## src/rtl/s_ram_n.sv

```systemverilog
// s_ram_n: WIDTH x DEPTH word-addressable register memory.
//   Synchronous write, registered read (1-cycle latency), and a hardware clear
//   sweep that zeroes one word per cycle after reset or on a clear request.
//   Optional macro S_RAM_N_BYPASS_EN: write-first read-during-write
//   (default build is read-first).

// One storage word; the top-level demux drives its enable and data.
module s_ram_n_word #(
  parameter int WIDTH = 16
) (
  input  logic             clk,
  input  logic             we,
  input  logic [WIDTH-1:0] d,
  output logic [WIDTH-1:0] q
);
  // Storage register, deliberately unreset: the sweep clears it.
  always_ff @(posedge clk) begin
    if (we) q <= d;
  end
endmodule

module s_ram_n #(
  parameter int WIDTH  = 16,
  parameter int DEPTH  = 8,
  parameter int ADDR_W = 3
) (
  input  logic              clk,
  input  logic              reset,
  input  logic [WIDTH-1:0]  in,
  input  logic [ADDR_W-1:0] address,
  input  logic              load,
  input  logic              clear,
  output logic [WIDTH-1:0]  out,
  output logic              busy
);
  generate
    if (DEPTH < 2 || ADDR_W != $clog2(DEPTH) || (1 << ADDR_W) != DEPTH) begin : g_bad_cfg
      $error("s_ram_n: DEPTH must be a power of two >= 2 and ADDR_W == log2(DEPTH)");
    end
  endgenerate

  typedef enum logic {IDLE, CLEAR} state_t;

  state_t                       state;
  logic [ADDR_W-1:0]            ptr;
  logic [DEPTH-1:0][WIDTH-1:0]  words;
  logic [DEPTH-1:0]             we;
  logic [ADDR_W-1:0]            wr_addr;
  logic [WIDTH-1:0]             wr_data;
  logic                         wr_en;

  // Write-port arbitration: the sweep owns the port in CLEAR; a load only
  // lands in IDLE when no clear request competes with it.
  always_comb begin
    wr_en   = 1'b0;
    wr_addr = address;
    wr_data = in;
    if (!reset) begin
      if (state == CLEAR) begin
        wr_en   = 1'b1;
        wr_addr = ptr;
        wr_data = '0;
      end else if (load && !clear) begin
        wr_en   = 1'b1;
      end
    end
  end

  // Address demux into the per-word enables, one storage cell per word.
  generate
    for (genvar i = 0; i < DEPTH; i++) begin : g_word
      assign we[i] = wr_en && (wr_addr == ADDR_W'(i));
      s_ram_n_word #(.WIDTH(WIDTH)) u_word (
        .clk (clk),
        .we  (we[i]),
        .d   (wr_data),
        .q   (words[i])
      );
    end
  endgenerate

  // Sweep FSM and registered read port.
  always_ff @(posedge clk) begin
    if (reset) begin
      state <= CLEAR;
      ptr   <= '0;
      busy  <= 1'b1;
      out   <= '0;
    end else begin
      case (state)
        CLEAR: begin
          out <= '0;
          ptr <= ptr + ADDR_W'(1);
          if (ptr == ADDR_W'(DEPTH - 1)) begin
            state <= IDLE;
            busy  <= 1'b0;
          end
        end
        default: begin
          if (clear) begin
            state <= CLEAR;
            ptr   <= '0;
            busy  <= 1'b1;
            out   <= '0;
          end else begin
`ifdef S_RAM_N_BYPASS_EN
            out <= load ? in : words[address];
`else
            out <= words[address];
`endif
          end
        end
      endcase
    end
  end
endmodule

```

## config.mk

```make
export PLATFORM = asap7
export DESIGN_NAME = s_ram_n
export DESIGN_NICKNAME = d
export VERILOG_FILES = /design/src/rtl/s_ram_n.sv
export SDC_FILE = /design/constraint.sdc
export NUM_CORES = 1
export LEC_CHECK = 0
export ABC_AREA = 1
export BUFFER_PORTS_ARGS = -buffer_cell BUFx2_ASAP7_75t_R
export CELL_PAD_IN_SITES_DETAIL_PLACEMENT = 0
export CELL_PAD_IN_SITES_GLOBAL_PLACEMENT = 1
export CORE_MARGIN = 1.5
export CORE_UTILIZATION = 45
export CORNER = WC
export CTS_CLUSTER_SIZE = 25
export DETAILED_ROUTE_END_ITERATION = 8
export PLACE_DENSITY_LB_ADDON = 0.1
export REMOVE_ABC_BUFFERS = 1
export SLEW_MARGIN = 10
export SYNTH_ARGS = -nofsm -noshare
export SYNTH_HDL_FRONTEND = slang
export SYNTH_SLANG_ARGS = --single-unit
```

## constraint.sdc

```tcl
# times in ps, capacitances in fF
create_clock -name clk -period 410 [get_ports clk]
set_input_delay 41 -clock clk [delete_from_list [all_inputs] [get_ports clk]]
set_output_delay 41 -clock clk [all_outputs]
set_load 10 [all_outputs]
```

# Word level (Yosys, flattened, before mapping)
# Cells that the tools add are included.
[totals]
ff_bits = 149
input_bits = 23
output_inout_bits = 17
[op_classes]
addsub = 1
n_lt_le_gt_ge = 1
n_eq_ne = 9
n_mux = 17
reduce_logical = 14
[ops]
columns = ["op", "n"]
rows = [
  ["$bmux W16 S3", 1],
  ["$mux W16", 3],
  ["$eq A3 B3 Y1 const B", 5],
  ["$mux W3", 4],
  ["$logic_and A1 B1 Y1", 9],
  ["$mux W1", 9],
  ["$eq A3 B2 Y1 const B", 2],
  ["$lt A3 B4 Y1 const B", 1],
  ["$add A3 B1 Y3 const B", 1],
  ["$eq A3 B1 Y1 const B", 1],
  ["$logic_not A3 Y1", 1],
  ["$reduce_or A3 Y1", 1],
  ["$ne A2 B1 Y1 const B", 1],
  ["$reduce_and A2 Y1", 1],
  ["$reduce_bool A2 Y1", 1],
  ["$logic_not A1 Y1", 1],
]

# Depth between registers and ports, before layout
# Gate-level depths: netlist of run 1.
[depth]
depth_word = 6
ltp_mapped = 10
mapped_depth_nobuf = 6

# Hierarchy
# From an unflattened synthesis of run 1, not the netlist that was laid out.
[hier_totals]
cells_unflattened = 922
area_unflattened_um2 = 124.017
[by_module_without_submodules]
columns = ["module", "instances", "cells_each", "area_each_um2", "seq_area_each_um2"]
rows = [
  ["s_ram_n_word", 8, 68, 10.323, 4.666],
  ["s_ram_n", 1, 378, 41.436, 6.124],
]

# Least setup slack after synthesis of run 1
# OpenSTA, ideal clock, no wires.
[synth_path]
kind = "flip-flop to flip-flop"
from = "register state"
to = "register g_word[5].u_word.q[1]"
setup_time_ps = 29.9
arrival_time_ps = 404.8
t_required_ps = 380.1
slack_ps = -24.8
stages_incl_launch_ff = 10
n_path_buf = 3
cell_sequence = "DFFHQNx1 > INVx1 > NAND2x2 > BUFx4f > OAI21x1 > NAND2x1 > BUFx3 > BUFx2 > OAI21x1 > OAI21x1"
[synth_between]
elab_chain_cells = 4
word_cells_on_any_way = 8
[synth_rtl]
columns = ["element", "line", "text"]
rows = [
  ["from (decl)", "44", "state_t state;"],
  ["from (signal assigned)", "85", "state <= CLEAR;"],
  ["from (signal assigned)", "95", "state <= IDLE;"],
  ["from (signal assigned)", "101", "state <= CLEAR;"],
  ["$mux W3", "59", "if (state == CLEAR) begin"],
  ["$mux W3", "58", "if (!reset) begin"],
  ["$eq A3 B3 Y1", "72", "assign we[i] = wr_en && (wr_addr == ADDR_W'(i));"],
  ["$logic_and A1 B1 Y1", "72", ""],
  ["to (signal assigned)", "18", "if (we) q <= d;"],
  ["to (decl)", "14", "output logic [WIDTH-1:0] q"],
]
# Parallel ways exist; a longest one is shown, timed or not.
# A chain may end at the register's enable or synchronous reset.

# Worst setup path after layout of run 1
[layout_path]
from = "register state"
to = "register g_word[1].u_word.q[13]"
[layout_between]
elab_chain_cells = 4
word_cells_on_any_way = 8
[layout_rtl]
columns = ["element", "line"]
rows = [
  ["$mux W3", "59"],
  ["$mux W3", "58"],
  ["$eq A3 B1 Y1", "72"],
  ["$logic_and A1 B1 Y1", "72"],
  ["to (signal assigned)", "18"],
  ["to (decl)", "14"],
]
# Parallel ways exist; a longest one is shown, timed or not.

==> results of run 1 <==
[worst min path at each step]
| stage | from | end | slack [ps] | cells after the start |
|---|---|---|---|---|
| after global placement | busy | busy | 82 | 1 |
| after detailed placement | busy | busy | 80 | 1 |
| after CTS | in[1] | g_word[3].u_word.q[1] | 0.4 | 4 |
| final | in[1] | g_word[3].u_word.q[1] | 4 | 4 |
| after floorplan | reset | ptr[2] | 38 | 1 |
| after global routing | in[10] | g_word[3].u_word.q[10] | -0.2 | 4 |
[kinds of logic after synthesis]
kind of cell,count (synthesis)
simple gates,256
buf+inv,246
compound gates,336
flops,149
[worst min-delay path: cells and delay by family]
family	cells	cell delay [ps]
and+or+nand+nor	3	86
buffers and inverters	1	23
[layer usage]
metal,up-vias,track usage [%]
M1,3340,-
M2,4690,21.4
M3,283,16.6
M4,32,1.58
M5,0,1.40
M6,0,0
M7,-,0
[power by group through the flow]
stage / logic (mW) / clock network [mW] / registers (mW)
2_1_floorplan: 0.271 / 0 / 0.518
4_1_cts: 0.337 / 0.376 / 0.509
6_report: 0.341 / 0.373 / 0.509
3_3_place_gp: 0.334 / 0 / 0.521
3_5_place_dp: 0.335 / 0 / 0.521
5_1_grt: 0.361 / 0.386 / 0.514
[state kept, by name, summed over array words and instances (netlist names)]
register,count
out,16
g_word.u_word.q,128
busy,1
ptr,3
state,1
[timing repair]
action	in CTS	in global routing
resized for setup	1	23
hold endpoints to repair	7	22
pin swaps	1	4
gates cloned	0	1
setup buffers	2	5
endpoints found under the setup margin	38	117
hold buffers	4	6
[cells in the final DEF (no fill, tap or decap), drive strengths merged, types with 3 or more instances in the layout]
master / Yosys / final
OA21: 16 / 16
AOI211: 16 / 16
OAI21: 216 / 216
AOI21: 34 / 34
INV: 171 / 179
NAND3: 80 / 80
NOR3: 3 / 3
NAND2: 108 / 108
NOR2: 28 / 28
AO21: 51 / 51
BUF: 75 / 165
AND2: 34 / 34
DFFHQN: 149 / 149
[per-stage QoR]
step	worst slack (ps)	cell area, sq um
2_1_floorplan	-526	118
3_3_place_gp	3.70	135
3_5_place_dp	-2.19	135
4_1_cts	-1.34	142
5_1_grt	-5.04	144
6_report	7.75	144
[cells in the mapped netlist (all sizes together)]
library cell,number,share of area [%]
OA211,1,0.094
AO21,51,3.6
AOI221,1,0.16
NOR3,3,0.39
OR3,2,0.14
AND3,1,0.070
OA21,16,1.3
AOI22,1,0.12
AOI21,34,3.2
NAND3,80,10
NAND2,108,7.8
INV,171,6.0
OAI21,216,20
DFFHQN,149,35
BUF,75,4.8
AOI211,16,2.2
AND2,34,2.4
NOR2,28,2.2
[area by class of cell]
cell class | count | area, sq um | share of cell area, %
multi-input combinational | 592 | 68.0 | 47.3
timing repair buffer | 142 | 14.7 | 10.2
clock buffer | 23 | 5.26 | 3.67
sequential | 149 | 43.4 | 30.3
tap | 122 | 3.56 | 2.48
inverter | 171 | 7.58 | 5.28
clock inverter | 9 | 1.11 | 0.772
==> impl_metrics.json, run 1 <==
{
  "synth.distinct_cells": 24,
  "m4RoutedLength_um": 166,
  "crit_start": "state",
  "floorplan.initialDensity_pct": 45.6,
  "critPathMaxFanout": 14,
  "routedWlPerCell_um": 2.19,
  "path_cells": "BUFx6f -> OAI21x1 -> OAI21x1 -> BUFx3 -> NAND2x2 -> BUFx6f -> OAI21x1 -> NAND2x1",
  "end_kind": "register",
  "postSynthCellCount": 987,
  "synth-xor-area-share_pct": 0,
  "power.leakage_nw": 1580,
  "detail_route.iter0.violations": 119,
  "worstSetupPathDepth": 8,
  "fraction_of_the_mapped_netlist_area_in_compound_gates_pct": 31.0,
  "finish.net_count": 1096,
  "kind_of_start_point_of_the_critical_path": "register",
  "grt_usage_pct": 8.45,
  "maximum_root_to_sink_buffer_count": 2,
  "ctsHtreeMaxLevel": 4,
  "die_height_um": 19.6,
  "dominant_combinational_cell_family_by_area_after_synthesis": "compound AO/OA/AOI/OAI gates",
  "critPathKind": "reg -> reg",
  "comb_power_share_pct": 27.9,
  "nFillCells": 1504,
  "yosys_register_bits": 149,
  "fin_hold_ws_ps": 3.54,
  "total_power_mw": 1.22,
  "via_count_of_the_first_global_routing_pass": 7617,
  "cts-root-buf": "BUFx4",
  "path_clk_slew_ps": 26,
  "drc": 0,
  "power_switching_share_pct": 31.7,
  "worst-path-buf-inv": 3,
  "finalWorstPathRequiredPeriod_ps": 402,
  "slowest_stage_delay_cp_ps": 98,
  "cell_type_of_the_slowest_stage_on_the_worst_timing_path": "DFFHQNx1",
  "synth_area_sq_um": 124,
  "layout-drive-gt1-share_pct": 22.3,
  "worst_r2r_startpoint": "state",
  "layout.cells.non_filler": 1208,
  "gp_routability_congestion": 0.532,
  "critical_path.top_delay_family": "buffers and inverters",
  "worstSetupEndpoint": "g_word[1].u_word.q[13]",
  "hpwlAfterDp_um": 1770,
  "setup_repair_after_global_routing_missed_its_margin": "yes",
  "grt_first_pass_wirelength_um": 4110,
  "cts_made_buffers": 17,
  "placed_cells_incl_taps": 1158,
  "final-hold-violation-count": 0,
  "setup_total_negative_slack_ps": 0,
  "grt-ovfl-total": 0,
  "synth.yosys.warnings": 1,
  "cellPowerDensity_mw_per_mm2": 8520,
  "drt-m2-wl_um": 1170,
  "std_cell_rows": 61,
  "yosys.area_share.simple_pct": 23.3,
  "final_report_setup_violation_count": 0,
  "die_area_sq_um": 385,
  "overall_routed_net_length_um": 2650,
  "post_drt_via_cell_ratio": 6.91,
  "m3_length_um": 1280,
  "p_sw_mw": 0.387,
  "clkPwrFrac_pct": 30.5,
  "final_core_density_pct": 52.6,
  "num_clock_sinks": 149,
  "via_count": 8345,
  "floorplan.die.width_um": 19.6,
  "yosys.area_share.adder_pct": 0,
  "num_antenna_cells": 0,
  "rr_worst_depth": 8,
  "max_slew.worst_pin.slew_ps": 210,
  "fin_crit_sh_pct": 98.1,
  "outcome": "completed",
  "regToRegSetupSlack_ps": 8,
  "arrival_ps": 503,
  "detail_route.first_pass.iterations": 3,
  "cap_viol_max_count": 0,
  "p_int_mw": 0.834,
  "worst_clock_skew_on_the_final_layout_ps": 9.08,
  "vdd_drop_max_mv": 3.38,
  "worst_hold_path_type": "in -> reg",
  "relSlewSlack_pct": 34.4,
  "port-buffer-count": 39,
  "highest-signal-layer": "M5",
  "critical_path.reg2reg.endpoint": "g_word[1].u_word.q[13]",
  "share_seq_of_total_power_pct": 41.6,
  "cp_data_required_time_ps": 510,
  "drtAntennaViolNets": 0,
  "synth.avg_cell_area_sq_um": 0.126,
  "cpMostUsedCell": "OAI21x1",
  "coreArea_sq_um": 273,
  "clock_insertion_delay_at_the_later_pin_of_the_skew_report_ps": 125,
  "tritoncts_clock_tree": "done",
  "pin_count": 40,
  "fmax_mhz": 2490,
  "slew_violations": 0,
  "area_growth_syn_to_layout_pct": 15.4,
  "synth_sequential_area_ratio_pct": 34.9,
  "maximum_number_of_pins_on_one_net_before_global_route_repair": 65
}
(Power assumes the default switching activity.)
==> run 2, diff against run 1 <==
- SETUP_SLACK_MARGIN: not set -> 50.0
==> run 2 against run 1 <==
Effect of this change: the flow now finishes with violations (setup timing); sequential cell count stayed put; sequential power hardly changed; utilization is 2.2 points higher; critical endpoint is now g_word[0].u_word.q[10]; highest routed layer unchanged.
==> impl_metrics.json, run 2 (same netlist as run 1, synthesis figures left out) <==
{
  "outcome": "finished, violations left",
  "violations": "setup timing",
  "sequential_cell_area_sq_um": 43.4,
  "finalWorstPathRequiredPeriod_ps": 411,
  "final-hold-violation-count": 0,
  "multiInputGateArea_sq_um": 70.4,
  "floorplan.die.width_um": 19.6,
  "area_growth_syn_to_layout_pct": 20.1,
  "final_report_setup_violation_count": 3,
  "relSlewSlack_pct": 34.2,
  "finish.net_count": 1108,
  "power.leakage_nw": 1690,
  "biggestRegsByFlops": "g_word.u_word.q x128, out x16, ptr x3",
  "clock_insertion_delay_at_the_later_pin_of_the_skew_report_ps": 125,
  "final_core_density_pct": 54.8,
  "layout.cells.most_common_list": "OAI21x1, INVx1, DFFHQNx1, NAND2x1, BUFx2",
  "layout.cells.non_filler": 1220,
  "overall_routed_net_length_um": 2710,
  "drt-m2-wl_um": 1180,
  "vdd_drop_max_mv": 3.40,
  "grt_usage_pct": 8.50,
  "cts_made_buffers": 17,
  "regToRegSetupSlack_ps": -1,
  "num_clock_sinks": 149,
  "worst_hold_path_type": "in -> reg",
  "ctsHtreeMaxLevel": 4,
  "via_count_of_the_first_global_routing_pass": 7686,
  "kind_of_start_point_of_the_critical_path": "register",
  "std_cell_rows": 61,
  "nFillCells": 1490,
  "leading_cell_type_in_the_layout_fill_and_taps_excluded": "OAI21x1",
  "maximum_root_to_sink_buffer_count": 2,
  "fmax_mhz": 2430,
  "die_area_sq_um": 385,
  "tritoncts_clock_tree": "done",
  "hpwlAfterDp_um": 1770,
  "cp_data_required_time_ps": 510,
  "arrival_ps": 511,
  "worst_clock_skew_on_the_final_layout_ps": 9.77,
  "critical_path.reg2reg.endpoint": "g_word[0].u_word.q[10]",
  "cts-root-buf": "BUFx4",
  "critPathKind": "reg -> reg",
  "routedWlPerCell_um": 2.22,
  "end_kind": "register",
  "post-place-ws_ps": -2.19,
  "grt_first_pass_wirelength_um": 4140,
  "critPathMaxFanout": 8,
  "m3_length_um": 1310,
  "num_antenna_cells": 0,
  "timing.hold.worst_path_depth": 5,
  "layout-drive-gt1-share_pct": 24.3,
  "max_slew.worst_pin.slew_ps": 210,
  "setup_repair_after_global_routing_missed_its_margin": "yes",
  "grt-ovfl-total": 0,
  "maximum_number_of_pins_on_one_net_before_global_route_repair": 65,
  "gp_routability_congestion": 0.532,
  "path_clk_slew_ps": 26,
  "worst_r2r_startpoint": "state",
  "pin_count": 40,
  "detail_route.iter0.violations": 96,
  "rr_worst_depth": 8,
  "floorplan.initialDensity_pct": 45.6,
  "cap_viol_max_count": 0,
  "post-route-worst-setup-slack_ps": -0.975,
  "drtAntennaViolNets": 0,
  "holdPathEnd": "ptr[2]",
  "max_flop_register": "g_word.u_word.q",
  "detail_route.first_pass.iterations": 4,
  "post_drt_via_cell_ratio": 6.87,
  "die_height_um": 19.6,
  "worstHoldStart": "clear",
  "fin_crit_sh_pct": 100,
  "largest_register_ff_count": 128,
  "placed_cells_incl_taps": 1158,
  "via_count": 8384,
  "cellPowerDensity_mw_per_mm2": 8310,
  "fin_hold_ws_ps": 13.9,
  "m4RoutedLength_um": 178,
  "crit_start": "state",
  "slew_violations": 0,
  "coreArea_sq_um": 273,
  "drc": 0,
  "port-buffer-count": 39
}
run 2: stage by stage:
step	cell area (sq um)	TNS (ps)	total power, mW
finish	150	-1.54	1.24
global route	150	-229	1.28
CTS	145	0	1.23
detailed placement	135	-7.85	0.856
global placement	135	0	0.855
floorplan	118	-68955	0.788
run 2: worst max-delay path by stage:
stage,to,slack [ps],cells after the start
floorplan,g_word[0].u_word.q[0],-526,6
global placement,g_word[1].u_word.q[12],4,7
detailed placement,g_word[1].u_word.q[12],-2,7
CTS,g_word[0].u_word.q[9],12,9
global route,g_word[4].u_word.q[13],-10,8
finish,g_word[0].u_word.q[10],-1,8
run 2: timing repair:
| action | CTS | global route |
|---|---|---|
| setup buffers | 5 | 3 |
| hold buffers | 12 | 7 |
| pin swaps | 9 | 27 |
| gates resized for setup | 52 | 50 |
| setup endpoints to repair | 128 | 128 |
| endpoints found under the hold margin | 53 | 37 |
| cloned | 1 | 2 |
run 2: critical path: stages (launching register included):
cell and delay, ps:
DFFHQNx1 98, BUFx6f 42, OAI21x1 26, OAI21x1 42
NOR2x1 40, BUFx3 39, BUFx3 50, NAND3x1 25
NAND2x1 19
run 2: layout make-up:
type,count,area share [%]
multi-input cells,592,47.1
flip-flops and latches,149,29.1
clock buffers,23,3.52
clock inverters,9,0.741
repair buffers,154,12.1
well taps,122,2.38
inverters,171,5.06
run 2: power breakdown:
part	switching (mW)	total [mW]	internal (mW)	leakage [nW]
logic	0.212	0.361	0.147	1150
clock network	0.147	0.373	0.225	126
registers	0.0354	0.509	0.473	414
run 2: metal layers:
layer,up-vias,part of all wire [%],global-route usage (%)
M7,-,0,0
M1,3352,-,-
M3,296,48,16.8
M4,35,6.6,1.56
M6,0,0,0
M2,4701,44,21.5
M5,0,1.3,1.40
==> run 3, diff against run 2 <==
- CTS_BUF_LIST: not set -> BUFx16f_ASAP7_75t_R
==> run 3 against run 2 <==
Effect of this change: the run now ends clean; first-iteration DRC count is 38% higher; clock power rose by 20%; sequential power is essentially flat; critical path depth is the same; highest routed layer unchanged; count of clock-buffer cells in the layout is 2 lower; combinational power decreased by 2%; worst hold slack improved by 0.28 ps.
==> impl_metrics.json, run 3 (same netlist as run 1, synthesis figures left out) <==
{
  "outcome": "completed",
  "leading_cell_type_in_the_layout_fill_and_taps_excluded": "OAI21x1",
  "cts-root-buf": "BUFx16f",
  "detail_route.first_pass.iterations": 3,
  "via_count": 8320,
  "cpMostUsedCell": "OAI21x1",
  "finalWorstPathRequiredPeriod_ps": 402,
  "cts_made_buffers": 17,
  "floorplan.initialDensity_pct": 45.6,
  "max_flop_register": "g_word.u_word.q",
  "vdd_drop_max_mv": 4.37,
  "drtAntennaViolNets": 0,
  "relSlewSlack_pct": 34.5,
  "critical_path.top_delay_family": "buffers and inverters",
  "slowest_stage_delay_cp_ps": 94,
  "kind_of_start_point_of_the_critical_path": "register",
  "tritoncts_clock_tree": "done",
  "biggestRegsByFlops": "g_word.u_word.q x128, out x16, ptr x3",
  "largest_register_ff_count": 128,
  "std_cell_rows": 61,
  "fmax_mhz": 2490,
  "clock_insertion_delay_at_the_later_pin_of_the_skew_report_ps": 83,
  "final-hold-violation-count": 0,
  "grt_usage_pct": 8.56,
  "pin_count": 40,
  "ctsHtreeMaxLevel": 4,
  "setup_total_negative_slack_ps": 0,
  "critPathMaxFanout": 27,
  "path_clk_slew_ps": 19,
  "post-place-ws_ps": -2.19,
  "power.leakage_nw": 1690,
  "post_drt_via_cell_ratio": 6.92,
  "layout.cells.most_common_list": "OAI21x1, INVx1, DFFHQNx1, NAND2x1, NAND3x1",
  "post-route-worst-setup-slack_ps": 8.21,
  "grt_first_pass_wirelength_um": 4160,
  "overall_routed_net_length_um": 2690,
  "arrival_ps": 460,
  "end_kind": "register",
  "grt-ovfl-total": 0,
  "routedWlPerCell_um": 2.24,
  "slew_violations": 0,
  "critPathKind": "reg -> reg",
  "maximum_number_of_pins_on_one_net_before_global_route_repair": 65,
  "num_clock_sinks": 149,
  "cp_data_required_time_ps": 468,
  "port-buffer-count": 39,
  "gp_routability_congestion": 0.532,
  "coreArea_sq_um": 273,
  "holdBufCountCts": 0,
  "worst-path-buf-inv": 3,
  "die_height_um": 19.6,
  "path_cells": "BUFx3 -> OAI21x1 -> INVx1 -> NOR2x1 -> NAND2x2 -> BUFx10 -> OAI21x1 -> NAND2x1",
  "cap_viol_max_count": 0,
  "via_count_of_the_first_global_routing_pass": 7707,
  "worst_clock_skew_on_the_final_layout_ps": 7.69,
  "die_area_sq_um": 385,
  "final_report_setup_violation_count": 0,
  "num_antenna_cells": 0,
  "setup_repair_after_global_routing_missed_its_margin": "yes",
  "worst_hold_path_type": "in -> reg",
  "fin_crit_sh_pct": 98.0,
  "cell_type_of_the_slowest_stage_on_the_worst_timing_path": "DFFHQNx1",
  "detail_route.iter0.violations": 132,
  "hpwlAfterDp_um": 1770,
  "cellPowerDensity_mw_per_mm2": 8850,
  "floorplan.die.width_um": 19.6,
  "finish.net_count": 1090,
  "maximum_root_to_sink_buffer_count": 2,
  "area_growth_syn_to_layout_pct": 19.2,
  "layout-drive-gt1-share_pct": 22.4,
  "drc": 0,
  "max_slew.worst_pin.slew_ps": 210
}
==> run 3: tightest hold or removal path, stage by stage <==
cell and delay, ps:
BUFx2 27, OR3x1 28, AOI221x1 19
==> run 3: timing repair <==
item,4_1_cts,5_1_grt
setup buffers,7,1
resized for setup,62,28
cloned,3,1
pin swaps,11,32
endpoints found under the setup margin,128,128
==> run 3: per-layer routing <==
layer | track usage [%] | vias up | wire (um)
M7 | 0 | - | 0
M6 | 0 | 0 | 0
M5 | 1.62 | 0 | 38
M4 | 1.44 | 31 | 192
M3 | 17.1 | 327 | 1300
M2 | 21.4 | 4642 | 1170
M1 | - | 3320 | -
==> run 3: path summary, 6_finish.rpt <==
check | startpoint | endpoint | slack [ps] | cells past startpoint
hold / removal | clear | ptr[2] | 14 | 3
setup reg to reg | state | g_word[3].u_word.q[13] | 8 | 8
hold reg to reg | busy | busy | 81 | 1
setup / recovery | state | g_word[3].u_word.q[13] | 8 | 8
==> run 3: cell type report <==
class / instances / area (sq um)
clock buffers: 21 / 6.74
repair buffers: 136 / 16.6
flip-flops and latches: 149 / 43.4
inverters: 171 / 7.57
multi-input cells: 592 / 69.3
clock inverters: 11 / 1.20
fillers: 1469 / 125
well taps: 122 / 3.56
==> run 3: stage by stage <==
stage          total power [mW]  hold WS (ps)  cells  cell area [sq um]  util [%]
3_5_place_dp              0.856          80.3   1158                135      49.3
4_1_cts                    1.31          11.1   1200                146      53.6
5_1_grt                    1.35          13.9   1202                148      54.3
2_1_floorplan             0.788          37.5    912                118         -
3_3_place_gp              0.855          81.5   1158                135      49.3
6_report                   1.31          14.2   1202                148      54.3
==> run 3: report_power, final <==
part / internal (mW) / total [mW] / leakage (nW) / switching [mW]
clock: 0.284 / 0.449 / 164 / 0.164
combinational: 0.144 / 0.354 / 1110 / 0.209
sequential: 0.475 / 0.511 / 414 / 0.0354
total: 0.903 / 1.31 / 1690 / 0.409
